==> config.mk <==
export PLATFORM = ihp-sg13g2
export DESIGN_NAME = mips_cpu_hilo_div_ctrl_flat
export DESIGN_NICKNAME = d
export VERILOG_FILES = /design/src/rtl/mips_cpu_hilo_div_ctrl_if.sv /design/src/rtl/mips_cpu_hilo_div_ctrl.sv /design/src/flat_wrapper.sv
export SDC_FILE = /design/constraint.sdc
export NUM_CORES = 1
export LEC_CHECK = 0
export BUFFER_PORTS_ARGS = -buffer_cell sg13g2_buf_2
export CAP_MARGIN = 20
export CORE_MARGIN = 20
export CORE_UTILIZATION = 45
export CTS_CLUSTER_SIZE = 8
export DETAILED_ROUTE_END_ITERATION = 8
export PLACE_DENSITY = 0.71
export SYNTH_ARGS = -nofsm -noshare
export SYNTH_HDL_FRONTEND = slang
export SYNTH_SLANG_ARGS = --single-unit
==> constraint.sdc <==
create_clock -name clk -period 1.8 [get_ports clk]
set_input_delay 0.18 -clock clk [delete_from_list [all_inputs] [get_ports clk]]
set_output_delay 0.18 -clock clk [all_outputs]
set_load 0.01 [all_outputs]
==> src/rtl/mips_cpu_hilo_div_ctrl_if.sv <==
// Bundle between the execute stage, the HI/LO divide sequencer and the
// unsigned iterative divider. The sequencer takes the slave view; whatever
// drives ops and models the divider takes the master view.
interface mips_cpu_hilo_div_ctrl_if;
  // Execute-stage request
  logic        op_valid;
  logic [1:0]  op_code;
  logic [31:0] op_a;
  logic [31:0] op_b;
  // Status and architectural state
  logic        op_ready;
  logic        busy;
  logic [31:0] hi;
  logic [31:0] lo;
  logic        dbz;
  logic        timeout;
  // Divider side
  logic        div_start;
  logic [31:0] div_dividend;
  logic [31:0] div_divisor;
  logic [31:0] div_quotient;
  logic [31:0] div_remainder;
  logic        div_done;
  logic        div_dbz;

  modport slave (
    input  op_valid, op_code, op_a, op_b,
           div_quotient, div_remainder, div_done, div_dbz,
    output op_ready, busy, hi, lo, dbz, timeout,
           div_start, div_dividend, div_divisor
  );

  modport master (
    output op_valid, op_code, op_a, op_b,
           div_quotient, div_remainder, div_done, div_dbz,
    input  op_ready, busy, hi, lo, dbz, timeout,
           div_start, div_dividend, div_divisor
  );
endinterface

==> src/rtl/mips_cpu_hilo_div_ctrl.sv <==
// HI/LO owner and divide sequencer: executes MTHI/MTLO in one cycle,
// runs DIV/DIVU through an unsigned divider with sign fix-up, and flags
// divide-by-zero and divider timeouts with one-cycle pulses.
module mips_cpu_hilo_div_ctrl #(
  parameter int TIMEOUT_CYCLES = 64,
  parameter int CNT_W          = 7
) (
  input logic                     clk,
  input logic                     reset,
  mips_cpu_hilo_div_ctrl_if.slave bus
);

  typedef enum logic [1:0] {S_IDLE, S_START, S_WAIT, S_FIX} state_t;

  localparam logic [1:0] OP_DIVU = 2'b00;
  localparam logic [1:0] OP_DIV  = 2'b01;
  localparam logic [1:0] OP_MTHI = 2'b10;
  localparam logic [1:0] OP_MTLO = 2'b11;

  state_t            r_state;
  state_t            w_next;
  logic [CNT_W-1:0]  r_cnt;
  logic [31:0]       r_hi, r_lo;
  logic [31:0]       r_dividend, r_divisor;
  logic [31:0]       r_q, r_r;
  logic              r_neg_q, r_neg_r;
  logic              r_dbz, r_timeout;

  logic              w_accept;
  logic              w_is_div;
  logic              w_signed;
  logic              w_b_zero;
  logic              w_cnt_last;
  logic [31:0]       w_abs_a, w_abs_b;

  assign w_accept   = (r_state == S_IDLE) && bus.op_valid;
  assign w_is_div   = (bus.op_code == OP_DIVU) || (bus.op_code == OP_DIV);
  assign w_signed   = (bus.op_code == OP_DIV);
  assign w_b_zero   = (bus.op_b == 32'd0);
  assign w_cnt_last = (r_cnt == CNT_W'(TIMEOUT_CYCLES - 1));
  // |INT_MIN| wraps back to 0x80000000, which is the correct unsigned magnitude.
  assign w_abs_a    = bus.op_a[31] ? -bus.op_a : bus.op_a;
  assign w_abs_b    = bus.op_b[31] ? -bus.op_b : bus.op_b;

  // State register
  always_ff @(posedge clk) begin
    // NOTE: sequential state uses non-blocking assignments so every flop samples pre-edge values.
    if (!reset) r_state <= S_IDLE;
    else        r_state <= w_next;
  end

  // Next-state decode; a divider dbz or a timeout both return straight to IDLE
  always_comb begin
    // NOTE: default assigned first so no path through the case leaves w_next unassigned (no latch).
    w_next = r_state;
    case (r_state)
      S_IDLE:  if (w_accept && w_is_div && !w_b_zero) w_next = S_START;
      S_START: w_next = S_WAIT;
      S_WAIT: begin
        if (bus.div_done)    w_next = bus.div_dbz ? S_IDLE : S_FIX;
        else if (w_cnt_last) w_next = S_IDLE;
      end
      S_FIX:   w_next = S_IDLE;
      default: w_next = S_IDLE;
    endcase
  end

  // Datapath: HI/LO commits, operand latching, WAIT counter and status pulses
  always_ff @(posedge clk) begin
    if (!reset) begin
      r_hi       <= '0;
      r_lo       <= '0;
      r_dividend <= '0;
      r_divisor  <= '0;
      r_q        <= '0;
      r_r        <= '0;
      r_neg_q    <= 1'b0;
      r_neg_r    <= 1'b0;
      r_cnt      <= '0;
      r_dbz      <= 1'b0;
      r_timeout  <= 1'b0;
    end else begin
      r_dbz     <= 1'b0;
      r_timeout <= 1'b0;
      case (r_state)
        S_IDLE: begin
          if (w_accept) begin
            case (bus.op_code)
              OP_MTHI: r_hi <= bus.op_a;
              OP_MTLO: r_lo <= bus.op_a;
              default: begin
                if (w_b_zero) begin
                  r_dbz <= 1'b1;
                end else begin
                  r_dividend <= w_signed ? w_abs_a : bus.op_a;
                  r_divisor  <= w_signed ? w_abs_b : bus.op_b;
                  r_neg_q    <= w_signed && (bus.op_a[31] ^ bus.op_b[31]);
                  r_neg_r    <= w_signed && bus.op_a[31];
                end
              end
            endcase
          end
        end
        S_START: r_cnt <= '0;
        S_WAIT: begin
          r_cnt <= r_cnt + CNT_W'(1);
          if (bus.div_done) begin
            if (bus.div_dbz) begin
              r_dbz <= 1'b1;
            end else begin
              r_q <= bus.div_quotient;
              r_r <= bus.div_remainder;
            end
          end else if (w_cnt_last) begin
            r_timeout <= 1'b1;
          end
        end
        S_FIX: begin
          // Remainder takes the dividend's sign, quotient the xor of both signs.
          r_lo <= r_neg_q ? -r_q : r_q;
          r_hi <= r_neg_r ? -r_r : r_r;
        end
        default: ;
      endcase
    end
  end

  assign bus.op_ready     = (r_state == S_IDLE);
  assign bus.busy         = (r_state != S_IDLE);
  assign bus.hi           = r_hi;
  assign bus.lo           = r_lo;
  assign bus.dbz          = r_dbz;
  assign bus.timeout      = r_timeout;
  assign bus.div_start    = (r_state == S_START);
  assign bus.div_dividend = r_dividend;
  assign bus.div_divisor  = r_divisor;

endmodule

==> src/flat_wrapper.sv <==
// flat-port wrapper written by rule: the top's interface ports become plain ports
module mips_cpu_hilo_div_ctrl_flat 
#(
  parameter int TIMEOUT_CYCLES = 64,
  parameter int CNT_W          = 7
)
  (clk, reset, bus_op_valid, bus_op_code, bus_op_a, bus_op_b, bus_div_quotient, bus_div_remainder, bus_div_done, bus_div_dbz, bus_op_ready, bus_busy, bus_hi, bus_lo, bus_dbz, bus_timeout, bus_div_start, bus_div_dividend, bus_div_divisor);
  mips_cpu_hilo_div_ctrl_if bus_i ();
  input logic clk;
  input logic reset;
  input wire logic [$bits(bus_i.op_valid)-1:0] bus_op_valid;
  input wire logic [$bits(bus_i.op_code)-1:0] bus_op_code;
  input wire logic [$bits(bus_i.op_a)-1:0] bus_op_a;
  input wire logic [$bits(bus_i.op_b)-1:0] bus_op_b;
  input wire logic [$bits(bus_i.div_quotient)-1:0] bus_div_quotient;
  input wire logic [$bits(bus_i.div_remainder)-1:0] bus_div_remainder;
  input wire logic [$bits(bus_i.div_done)-1:0] bus_div_done;
  input wire logic [$bits(bus_i.div_dbz)-1:0] bus_div_dbz;
  output wire logic [$bits(bus_i.op_ready)-1:0] bus_op_ready;
  output wire logic [$bits(bus_i.busy)-1:0] bus_busy;
  output wire logic [$bits(bus_i.hi)-1:0] bus_hi;
  output wire logic [$bits(bus_i.lo)-1:0] bus_lo;
  output wire logic [$bits(bus_i.dbz)-1:0] bus_dbz;
  output wire logic [$bits(bus_i.timeout)-1:0] bus_timeout;
  output wire logic [$bits(bus_i.div_start)-1:0] bus_div_start;
  output wire logic [$bits(bus_i.div_dividend)-1:0] bus_div_dividend;
  output wire logic [$bits(bus_i.div_divisor)-1:0] bus_div_divisor;
  assign bus_i.op_valid = bus_op_valid;
  assign bus_i.op_code = bus_op_code;
  assign bus_i.op_a = bus_op_a;
  assign bus_i.op_b = bus_op_b;
  assign bus_i.div_quotient = bus_div_quotient;
  assign bus_i.div_remainder = bus_div_remainder;
  assign bus_i.div_done = bus_div_done;
  assign bus_i.div_dbz = bus_div_dbz;
  assign bus_op_ready = bus_i.op_ready;
  assign bus_busy = bus_i.busy;
  assign bus_hi = bus_i.hi;
  assign bus_lo = bus_i.lo;
  assign bus_dbz = bus_i.dbz;
  assign bus_timeout = bus_i.timeout;
  assign bus_div_start = bus_i.div_start;
  assign bus_div_dividend = bus_i.div_dividend;
  assign bus_div_divisor = bus_i.div_divisor;
  mips_cpu_hilo_div_ctrl #(.TIMEOUT_CYCLES(TIMEOUT_CYCLES), .CNT_W(CNT_W)) u_core (.clk(clk), .reset(reset), .bus(bus_i));
endmodule
==> flow_summary.toml, run 1 <==
[place]
portBuffers = 267
gpl.final_weighted_congestion = 0.547
dpl-instance-area_mm2 = 0.0264
dpl.hpwl_mm = 48.4

[floorplan]
dieWidth_um = 264
rows = 58
taps = 0
fp.dieArea_mm2 = 0.0697
die_height_um = 264
design.portCount = 268
initial_core_util_pct = 46.1
core_region_area_mm2 = 0.0490

[sta]
timing_max_transition_violations_final = 0
grt_setup_unrepaired = "false"
timing_worst_slew_pin_value_ps = 376
fin_crit_ps = 1590
setup-tns-final_ps = 0
clock-skew-final_ps = 9.20
slew_headroom_pct = 85.0
finalSetupViolCount = 0
drv_fanout = 0
portion_of_the_clock_cycle_consumed_by_the_worst_path_in_the_final_layout_pct = 88.2
hold_viol_final = 0
maximum_clock_frequency_mhz = 630

[global_routing]
aggregate_global_route_resource_usage_pct = 10.8
first_global_vias = 12200
grt_util_metal2_pct = 26.4
initial_antenna_violation_count = 0
grt_start_max_net_pins = 9
global_route.peak_usage_layer = "Metal2"
grt_pass1_wl_mm = 86.7
metal4_usage_pct = 0.462
routing_usage_on_metal3_pct = 17.2
grt.overflow.total = 0

[worst_setup_path]
timing.critical_path.cells = "nor4_1 > and3_1 > nand4_1 > o21ai_1 > xor2_1 > o21ai_1"
worst_path_arrival_ps = 1770
critical_path_buf_inv_count = 0
worst-r2r-setup-slack_ps = 210
critPathTopFamily = "simple AND/OR/NAND/NOR gates"
cp_endpoint_kind = "flop"
critPathMostFrequentCell = "o21ai_1"
path_depth = 6
cp.required_ps = 1980
slowest_stage = "nor4_1"
maximum_net_fanout_on_the_critical_path = 7
worst-r2r-cell-count = 6
timing.setup.critical_path_class = "flop to flop"
crit_path_start_kind = "flop"
cp_max_stage_delay_ps = 280

[detailed_routing]
routed_via_density = 5.98
first_iter_violations = 713
routedWlPerCell_um = 29.2
drt_pass1_iterations = 4
detailroute.wirelength.metal4_mm = 2.37
detailroute.via_count = 12000
routed_wl_mm = 58.7
metal3_length_mm = 26.5
route.layer.metal2.wl_mm = 29.9
ant_nets = 0
drc = 0

[logic_synthesis]
gate_count_of_the_mapped_netlist = 1491
yosys_warnings = 1
syn_area_per_cell_um2 = 15.1
number_of_distinct_library_cells_after_synthesis = 36
mappedNetlistArea_mm2 = 0.0226
ys_seq_area_share_pct = 44.5
synth.ff_latch_count = 205

[pwr]
power_leakage_nw = 1470
pwr_density_cell_mw_per_mm2 = 408
totalPowerFinal_mw = 11.3
power.ir.vdd_worst_uv = 33600

[clock_tree]
cts_tree = "done"
clock_path_buffers = 3
number_of_buffers_inserted_during_clock_tree_synthesis = 31
post_cts.repair.setup_buffers = 0
clk_latency_ps = 310
cts.root.buffer_cell = "buf_8"
cts_sinks = 205
cts_resized = 0
cts-htree-levels = 2
cts.clk_slew.worst_paths_ps = 30
cts_hold_buffers = 0

[worst_hold_path]
min_path_type = "input port to flop"
worstHoldPathCells = 3

[flow_run]
cap_violations = 0

[final_layout]
fraction_of_final_layout_cells_with_drive_strength_greater_than_1_pct = 19.1
syn2layout_area_growth_pct = 23.0
final_stage_net_count = 2147
antennaDiodeCount = 0
post-route-cell-area_mm2 = 0.0278

[status]
status = "finished clean"
==> tightest hold or removal path: stages <==
cell,delay [ps]
buf_2,60
nand2_1,30
a21oi_1,50
==> where the power goes <==
part | switching [mW] | internal [mW]
combinational | 0.640 | 0.395
sequential | 0.0715 | 6.38
clock | 1.36 | 2.49
total | 2.07 | 9.26
==> final cells by class <==
cell class                 instances  area (um2)
tie                              205        1490
timing repair buffer             434        3760
inverter                          48         261
multi-input combinational       1087       10800
sequential                       205       10000
fill                            2731       21300
clock buffer                      34        1410
==> cells in the final DEF, fill, tap and decap left out <==
| cell type | instances |
|---|---|
| buf_2 | 277 |
| dfrbpq_1 | 205 |
| tiehi | 205 |
| o21ai_1 | 190 |
| nand2_1 | 177 |
| a21oi_1 | 170 |
| buf_1 | 146 |
| nor2_1 | 108 |
| xnor2_1 | 59 |
| inv_1 | 48 |
| a22oi_1 | 41 |
| nor3_1 | 39 |
| xor2_1 | 37 |
| nor3_2 | 30 |
| nand3_1 | 28 |
| and2_1 | 28 |
| buf_16 | 28 |
| nor4_1 | 21 |
| and3_1 | 17 |
| a21oi_2 | 14 |
| or2_1 | 13 |
| or4_1 | 13 |
| nand2b_1 | 13 |
| or3_1 | 12 |
| a21o_1 | 12 |
| a221oi_1 | 11 |
| nor4_2 | 9 |
| nand3b_1 | 9 |
| buf_8 | 9 |
| buf_4 | 8 |
| and4_1 | 7 |
| nand4_1 | 7 |
| nor2b_1 | 6 |
| nor2_2 | 6 |
| mux2_1 | 6 |
| nand2_2 | 4 |
==> kinds of logic after synthesis <==
family	share of synthesized area, %
AND/OR/NAND/NOR	22.5
XOR/XNOR	6.17
other	0.0321
flip-flops	44.5
buffers and inverters	7.59
AO/OA/AOI/OAI	18.7
multiplexers	0.482
==> registers in the layout (all words and copies together), names as in the netlist <==
signal,count
u_core.bus.div_divisor,32
u_core.r_cnt,7
u_core.r_neg_r,1
u_core.r_r,32
u_core.r_state,2
u_core.bus.dbz,1
u_core.bus.timeout,1
u_core.bus.div_dividend,32
u_core.r_neg_q,1
u_core.bus.hi,32
u_core.r_q,32
u_core.bus.lo,32
==> cells in the mapped netlist <==
| library cell | count | area (um2) |
|---|---|---|
| nor3_2 | 30 | 490 |
| nor4_2 | 9 | 196 |
| nor4_1 | 21 | 229 |
| buf_1 | 106 | 769 |
| a21o_1 | 12 | 152 |
| nand3b_1 | 9 | 114 |
| a221oi_1 | 11 | 160 |
| xor2_1 | 37 | 537 |
| nand2_1 | 177 | 1280 |
| or4_1 | 13 | 189 |
| and2_1 | 28 | 254 |
| dfrbpq_1 | 205 | 10000 |
| nand2b_1 | 13 | 118 |
| or3_1 | 12 | 152 |
| nor2b_1 | 6 | 54.4 |
| o21ai_1 | 190 | 1720 |
| nand2_2 | 4 | 43.5 |
| and3_1 | 17 | 216 |
| inv_1 | 48 | 261 |
| nand4_1 | 7 | 76.2 |
| tiehi | 1 | 7.26 |
| nor2_2 | 6 | 65.3 |
| buf_8 | 13 | 307 |
| or2_1 | 13 | 118 |
| a22oi_1 | 41 | 445 |
| mux2_1 | 6 | 109 |
| buf_2 | 19 | 172 |
| and4_1 | 7 | 102 |
| buf_4 | 11 | 160 |
| a21oi_2 | 14 | 203 |
| nor2_1 | 108 | 784 |
| nand3_1 | 28 | 254 |
| xnor2_1 | 59 | 856 |
| a21oi_1 | 170 | 1540 |
| buf_16 | 1 | 45.4 |
| nor3_1 | 39 | 354 |
==> per-layer routing <==
metal | share of wire [%] | vias to the layer above
Metal1 | - | 6126
Metal2 | 51 | 5576
Metal3 | 45 | 344
Metal4 | 4.0 | 0
Metal5 | 0 | -
==> path summary, 6_finish.rpt <==
check,to,startpoint
worst max-delay path,u_core.bus.hi[28]$_SDFFE_PN0P_,u_core.r_r[4]$_SDFFE_PN0P_
worst min register to register,u_core.bus.div_divisor[31]$_SDFFE_PN0P_,u_core.bus.div_divisor[31]$_SDFFE_PN0P_
worst min-delay path,u_core.r_r[22]$_SDFFE_PN0P_,bus_div_remainder[22]
worst max register to register,u_core.bus.hi[28]$_SDFFE_PN0P_,u_core.r_r[4]$_SDFFE_PN0P_
==> through the flow <==
step	setup WS, ps	utilization, %	instances	hold slack (ps)
after floorplan	376	-	1695	241
after global placement	122	53.8	1979	283
after detailed placement	61.1	53.8	1979	290
after CTS	219	56.7	2013	19.3
after global routing	43.6	56.7	2013	15.1
final	212	56.7	2013	43.9
No activity file was read; power rests on OpenSTA's default activity.
==> inputs of run 2 (changes only) <==
Settings changed: REMOVE_ABC_BUFFERS from default to 1.
==> run 2 against run 1 <==
Against the previous run:
- utilization up 0.12 points
- hold slack worse by 4.1 ps
- register-to-register slack worse by 80 ps
- setup slack worse by 83 ps
- critical path type unchanged
- largest power group unchanged
==> flow_summary.toml, run 2 (same netlist as run 1, synthesis figures left out) <==
[status]
status = "finished clean"

[sta]
timing_worst_slew_pin_value_ps = 359
grt_setup_unrepaired = "false"
fin_crit_ps = 1670
portion_of_the_clock_cycle_consumed_by_the_worst_path_in_the_final_layout_pct = 92.8
slew_headroom_pct = 85.7
timing_max_transition_violations_final = 0
drv_fanout = 0
finalSetupViolCount = 0
clock-skew-final_ps = 16.4
hold_viol_final = 0
maximum_clock_frequency_mhz = 599

[floorplan]
design.portCount = 268
core_region_area_mm2 = 0.0490
taps = 0
rows = 58
initial_core_util_pct = 46.1
dieWidth_um = 264
fp.dieArea_mm2 = 0.0697
die_height_um = 264

[global_routing]
routing_usage_on_metal3_pct = 17.9
grt.overflow.total = 0
grt_util_metal2_pct = 26.6
initial_antenna_violation_count = 0
aggregate_global_route_resource_usage_pct = 11.0
metal4_usage_pct = 0.399
grt_start_max_net_pins = 9
global_route.peak_usage_layer = "Metal2"
grt_pass1_wl_mm = 88.2
first_global_vias = 12000

[detailed_routing]
routedWlPerCell_um = 29.5
first_iter_violations = 750
routed_wl_mm = 59.8
drc = 0
ant_nets = 0
routed_via_density = 5.88
detailroute.via_count = 11900
drt_pass1_iterations = 5

[pwr]
power.ir.vdd_worst_uv = 13200
pwr_density_cell_mw_per_mm2 = 408
power_leakage_nw = 1460
totalPowerFinal_mw = 11.4

[place]
portBuffers = 267
gpl.final_weighted_congestion = 0.564
post-place-cells = 1988
dpl-instance-area_mm2 = 0.0264
dpl.hpwl_mm = 49.1

[final_layout]
final_cell_mix = "291 x buf_2, 205 x dfrbpq_1, 205 x tiehi"
syn2layout_area_growth_pct = 23.3
antennaDiodeCount = 0
layoutNonFillerInstCount = 2024
mostFrequentLayoutCell = "buf_2"
fraction_of_final_layout_cells_with_drive_strength_greater_than_1_pct = 19.5
post-route-cell-area_mm2 = 0.0278
n_fill_cell = 2795
final_stage_net_count = 2158

[worst_setup_path]
crit_path_start_kind = "flop"
maximum_net_fanout_on_the_critical_path = 8
timing.setup.critical_path_class = "flop to flop"
cp.required_ps = 1970
worst_path_arrival_ps = 1840
cp_max_stage_delay_ps = 260
critPathMostFrequentCell = "buf_1"
slowest_stage = "dfrbpq_1"
timing.critical_path.cells = "or2_1 > inv_1 > and4_1 > nor2_2 > buf_1 > buf_1 > nand2_1 > a21oi_1"
cp_endpoint_kind = "flop"

[clock_tree]
cts_tree = "done"
cts_sinks = 205
cts.root.buffer_cell = "buf_8"
clk_latency_ps = 310
cts-htree-levels = 2
clock_path_buffers = 3
number_of_buffers_inserted_during_clock_tree_synthesis = 31
cts.clk_slew.worst_paths_ps = 30

[flow_run]
cap_violations = 0

[worst_hold_path]
min_path_type = "input port to flop"
## run 2: final cells by class
type / count / area (um2) / area share (%)
inverters: 48 / 261 / 0.938
tie cells: 205 / 1490 / 5.34
clock buffers: 34 / 1410 / 5.07
flip-flops and latches: 205 / 10000 / 36.1
multi-input cells: 1087 / 10800 / 38.9
repair buffers: 445 / 3820 / 13.7
## run 2: per-layer routing
layer / wire length, um / share of wire (%)
Metal2: 30000 / 50
Metal3: 27200 / 46
Metal4: 2530 / 4.2
Metal5: 43 / 0.072
## run 2: metrics by stage
step / TNS, ps / setup WS, ps / utilization, % / hold slack, ps
finish: 0 / 130 / 56.8 / 39.8
global route: 0 / 21.1 / 56.8 / 19.2
CTS: 0 / 84.7 / 56.8 / 20.4
detailed placement: -78.9 / -17.2 / 53.8 / 284
global placement: -1.46 / -1.46 / 53.8 / 282
floorplan: -255520 / -2250 / - / 241
## run 2: worst max-delay path, delay by kind of cell (launching register included)
kind	cells	cell delay [ps]
AOI/OAI and AO/OA	1	90
buffers and inverters	3	490
DFF	1	260
and+or+nand+nor	4	700
## run 2: power breakdown
part / internal [mW] / total [mW] / switching, mW
Combinational: 0.395 / 1.04 / 0.643
Sequential: 6.38 / 6.45 / 0.0748
Clock: 2.49 / 3.86 / 1.37
## run 2: path summary, 6_finish.rpt
kind	to	depth (start not counted)	startpoint	slack [ps]
worst max register to register	u_core.bus.lo[0]$_SDFFE_PN0P_	8	u_core.r_state[1]$_SDFFE_PN0P_	130
worst min register to register	u_core.bus.div_divisor[31]$_SDFFE_PN0P_	2	u_core.bus.div_divisor[31]$_SDFFE_PN0P_	290
worst max-delay path	u_core.bus.lo[0]$_SDFFE_PN0P_	8	u_core.r_state[1]$_SDFFE_PN0P_	130
worst min-delay path	u_core.r_q[22]$_SDFFE_PN0P_	3	bus_div_quotient[22]	40
## run 2: what timing repair did
| action | 4_1_cts | 5_1_grt |
|---|---|---|
| endpoints found under the hold margin | 0 | 0 |
| hold buffers | 0 | 0 |
| pin swaps | 1 | 0 |
| cloned | 0 | 0 |
| setup buffers | 2 | 0 |
| resized for setup | 0 | 2 |
| setup endpoints to repair | 9 | 9 |
==> inputs of run 3 (changes only) <==
Settings changed: RECOVER_POWER from default to 100.
==> run 3 against run 2 <==
Against the previous run:
- non-clock buffer count is the same
- flip-flop and latch count unchanged
- first-iteration DRC count down 6.0%
- clock skew down 2.6 ps
- critical path depth decreased by 2
- sequential share of layout area grew 0.52 points
- fmax grew 1.4%
- wire length shrank 0.39%
- combinational power is 5% lower
- critical endpoint is now u_core.bus.lo[30]$_SDFFE_PN0P_
- largest power group unchanged
- highest routed layer unchanged
==> flow_summary.toml, run 3 (same netlist as run 1, synthesis figures left out) <==
[status]
status = "finished clean"

[clock_tree]
cts_sinks = 205
cts-htree-levels = 2
cts.clk_slew.worst_paths_ps = 30
number_of_buffers_inserted_during_clock_tree_synthesis = 31
clock_path_buffers = 3
cts_tree = "done"
clk_latency_ps = 310
cts.root.buffer_cell = "buf_8"

[worst_setup_path]
worst-r2r-setup-slack_ps = 150
timing.setup.critical_path_class = "flop to flop"
rr_endpoint = "u_core.bus.lo[30]$_SDFFE_PN0P_"
cp_endpoint_kind = "flop"
worst_path_arrival_ps = 1830
maximum_net_fanout_on_the_critical_path = 5
slowest_stage = "or4_1"
cp.required_ps = 1980
crit_path_start_kind = "flop"
critPathTopFamily = "simple AND/OR/NAND/NOR gates"
critical_path_buf_inv_count = 0
reg2reg_from = "u_core.r_q[0]$_SDFFE_PN0P_"
worst-r2r-cell-count = 6
timing.critical_path.cells = "or4_1 > nor4_1 > nand4_1 > o21ai_1 > xor2_1 > o21ai_1"
cp_max_stage_delay_ps = 360
critPathMostFrequentCell = "o21ai_1"

[final_layout]
fin_util_pct = 56.0
layoutNonFillerInstCount = 2024
antennaDiodeCount = 0
final_stage_net_count = 2158
post-route-cell-area_mm2 = 0.0274
final_cell_mix = "291 x buf_1, 205 x dfrbpq_1, 205 x tiehi"
syn2layout_area_growth_pct = 21.5
mostFrequentLayoutCell = "buf_1"
fraction_of_final_layout_cells_with_drive_strength_greater_than_1_pct = 11.5

[detailed_routing]
drc = 0
ant_nets = 0
routed_via_density = 5.87
detailroute.via_count = 11900
routed_wl_mm = 59.5
drt_pass1_iterations = 5
routedWlPerCell_um = 29.4
first_iter_violations = 705

[sta]
timing_worst_slew_pin_value_ps = 522
portion_of_the_clock_cycle_consumed_by_the_worst_path_in_the_final_layout_pct = 91.5
worst_hold_slack_ps = 41.9
grt_setup_unrepaired = "false"
setup_ws_ps = 153
slew_headroom_pct = 79.2
clock-skew-final_ps = 13.8
maximum_clock_frequency_mhz = 607
finalSetupViolCount = 0
fin_crit_ps = 1650
drv_fanout = 0
timing_max_transition_violations_final = 0
hold_viol_final = 0
setup-tns-final_ps = 0

[place]
post-place-cells = 1988
dpl.hpwl_mm = 49.1
portBuffers = 267
gpl.final_weighted_congestion = 0.564
placement.setup.worst_slack_ps = -17.2
dpl-instance-area_mm2 = 0.0264

[floorplan]
fp.dieArea_mm2 = 0.0697
rows = 58
initial_core_util_pct = 46.1
design.portCount = 268
core_region_area_mm2 = 0.0490
taps = 0
die_height_um = 264
dieWidth_um = 264

[pwr]
totalPowerFinal_mw = 11.3
netSwitchingFraction_pct = 18.4
pwr-share-comb_pct = 8.8
power_report.internal_total_mw = 9.23
power.ir.vdd_worst_uv = 13200
p_sw_mw = 2.08
power_leakage_nw = 1460
pwr_density_cell_mw_per_mm2 = 412
power.share.sequential_pct = 57.1
power_frac_clock_pct = 34.2

[worst_hold_path]
min-delay-start = "bus_div_quotient[22]"
min_path_type = "input port to flop"
worstHoldPathCells = 3
holdPathEnd = "u_core.r_q[22]$_SDFFE_PN0P_"

[flow_run]
cap_violations = 0

[global_routing]
aggregate_global_route_resource_usage_pct = 11.0
initial_antenna_violation_count = 0
grt_start_max_net_pins = 9
grt.overflow.total = 0
grt_pass1_wl_mm = 88.2
first_global_vias = 12000
[run 3: timing repair]
action / 4_1_cts / 5_1_grt
gates cloned: 0 / 0
setup buffers: 2 / 0
pin swaps: 1 / 0
resized for setup: 0 / 2
hold buffers: 0 / 0
setup endpoints to repair: 9 / 9
[run 3: tightest hold or removal path: stages]
cell and delay, ps:
buf_2 60, nand2_1 30, a21oi_1 40
[run 3: worst max path at each step]
stage                              startpoint                                     end  slack [ps]  cells past startpoint
6_report           u_core.r_q[0]$_SDFFE_PN0P_          u_core.bus.lo[30]$_SDFFE_PN0P_         150                      6
2_1_floorplan  u_core.r_state[1]$_SDFFE_PN0P_              u_core.r_q[0]$_SDFFE_PN0P_       -2250                      4
4_1_cts        u_core.r_state[1]$_SDFFE_PN0P_          u_core.bus.lo[24]$_SDFFE_PN0P_          80                      8
3_3_place_gp   u_core.r_state[1]$_SDFFE_PN0P_             u_core.r_r[17]$_SDFFE_PN0P_          -1                      7
3_5_place_dp   u_core.r_state[1]$_SDFFE_PN0P_             u_core.r_r[11]$_SDFFE_PN0P_         -20                      7
5_1_grt        u_core.r_state[1]$_SDFFE_PN0P_  u_core.bus.div_divisor[9]$_SDFFE_PN0P_          10                      8
[run 3: routing by layer]
layer	routed length (um)	up-vias	part of all wire, %	track usage, %
Metal5	28	-	0.047	0
Metal2	29700	5411	50	26.6
Metal3	27200	327	46	17.9
Metal1	-	6137	-	-
Metal4	2600	2	4.4	0.399
[run 3: power by group through the flow]
| stage | clock network, mW | registers, mW | logic, mW |
|---|---|---|---|
| floorplan | 0 | 6.53 | 0.472 |
| global placement | 0 | 6.50 | 1.00 |
| detailed placement | 0 | 6.51 | 1.02 |
| CTS | 3.89 | 6.46 | 1.03 |
| global route | 4.05 | 6.46 | 1.10 |
| finish | 3.87 | 6.45 | 0.991 |
[run 3: layout make-up]
cell class | count | area, um2
multi-input cells | 1087 | 10700
tie cells | 205 | 1490
repair buffers | 445 | 3550
flip-flops and latches | 205 | 10000
fillers | 2858 | 21600
inverters | 48 | 261
clock buffers | 34 | 1410
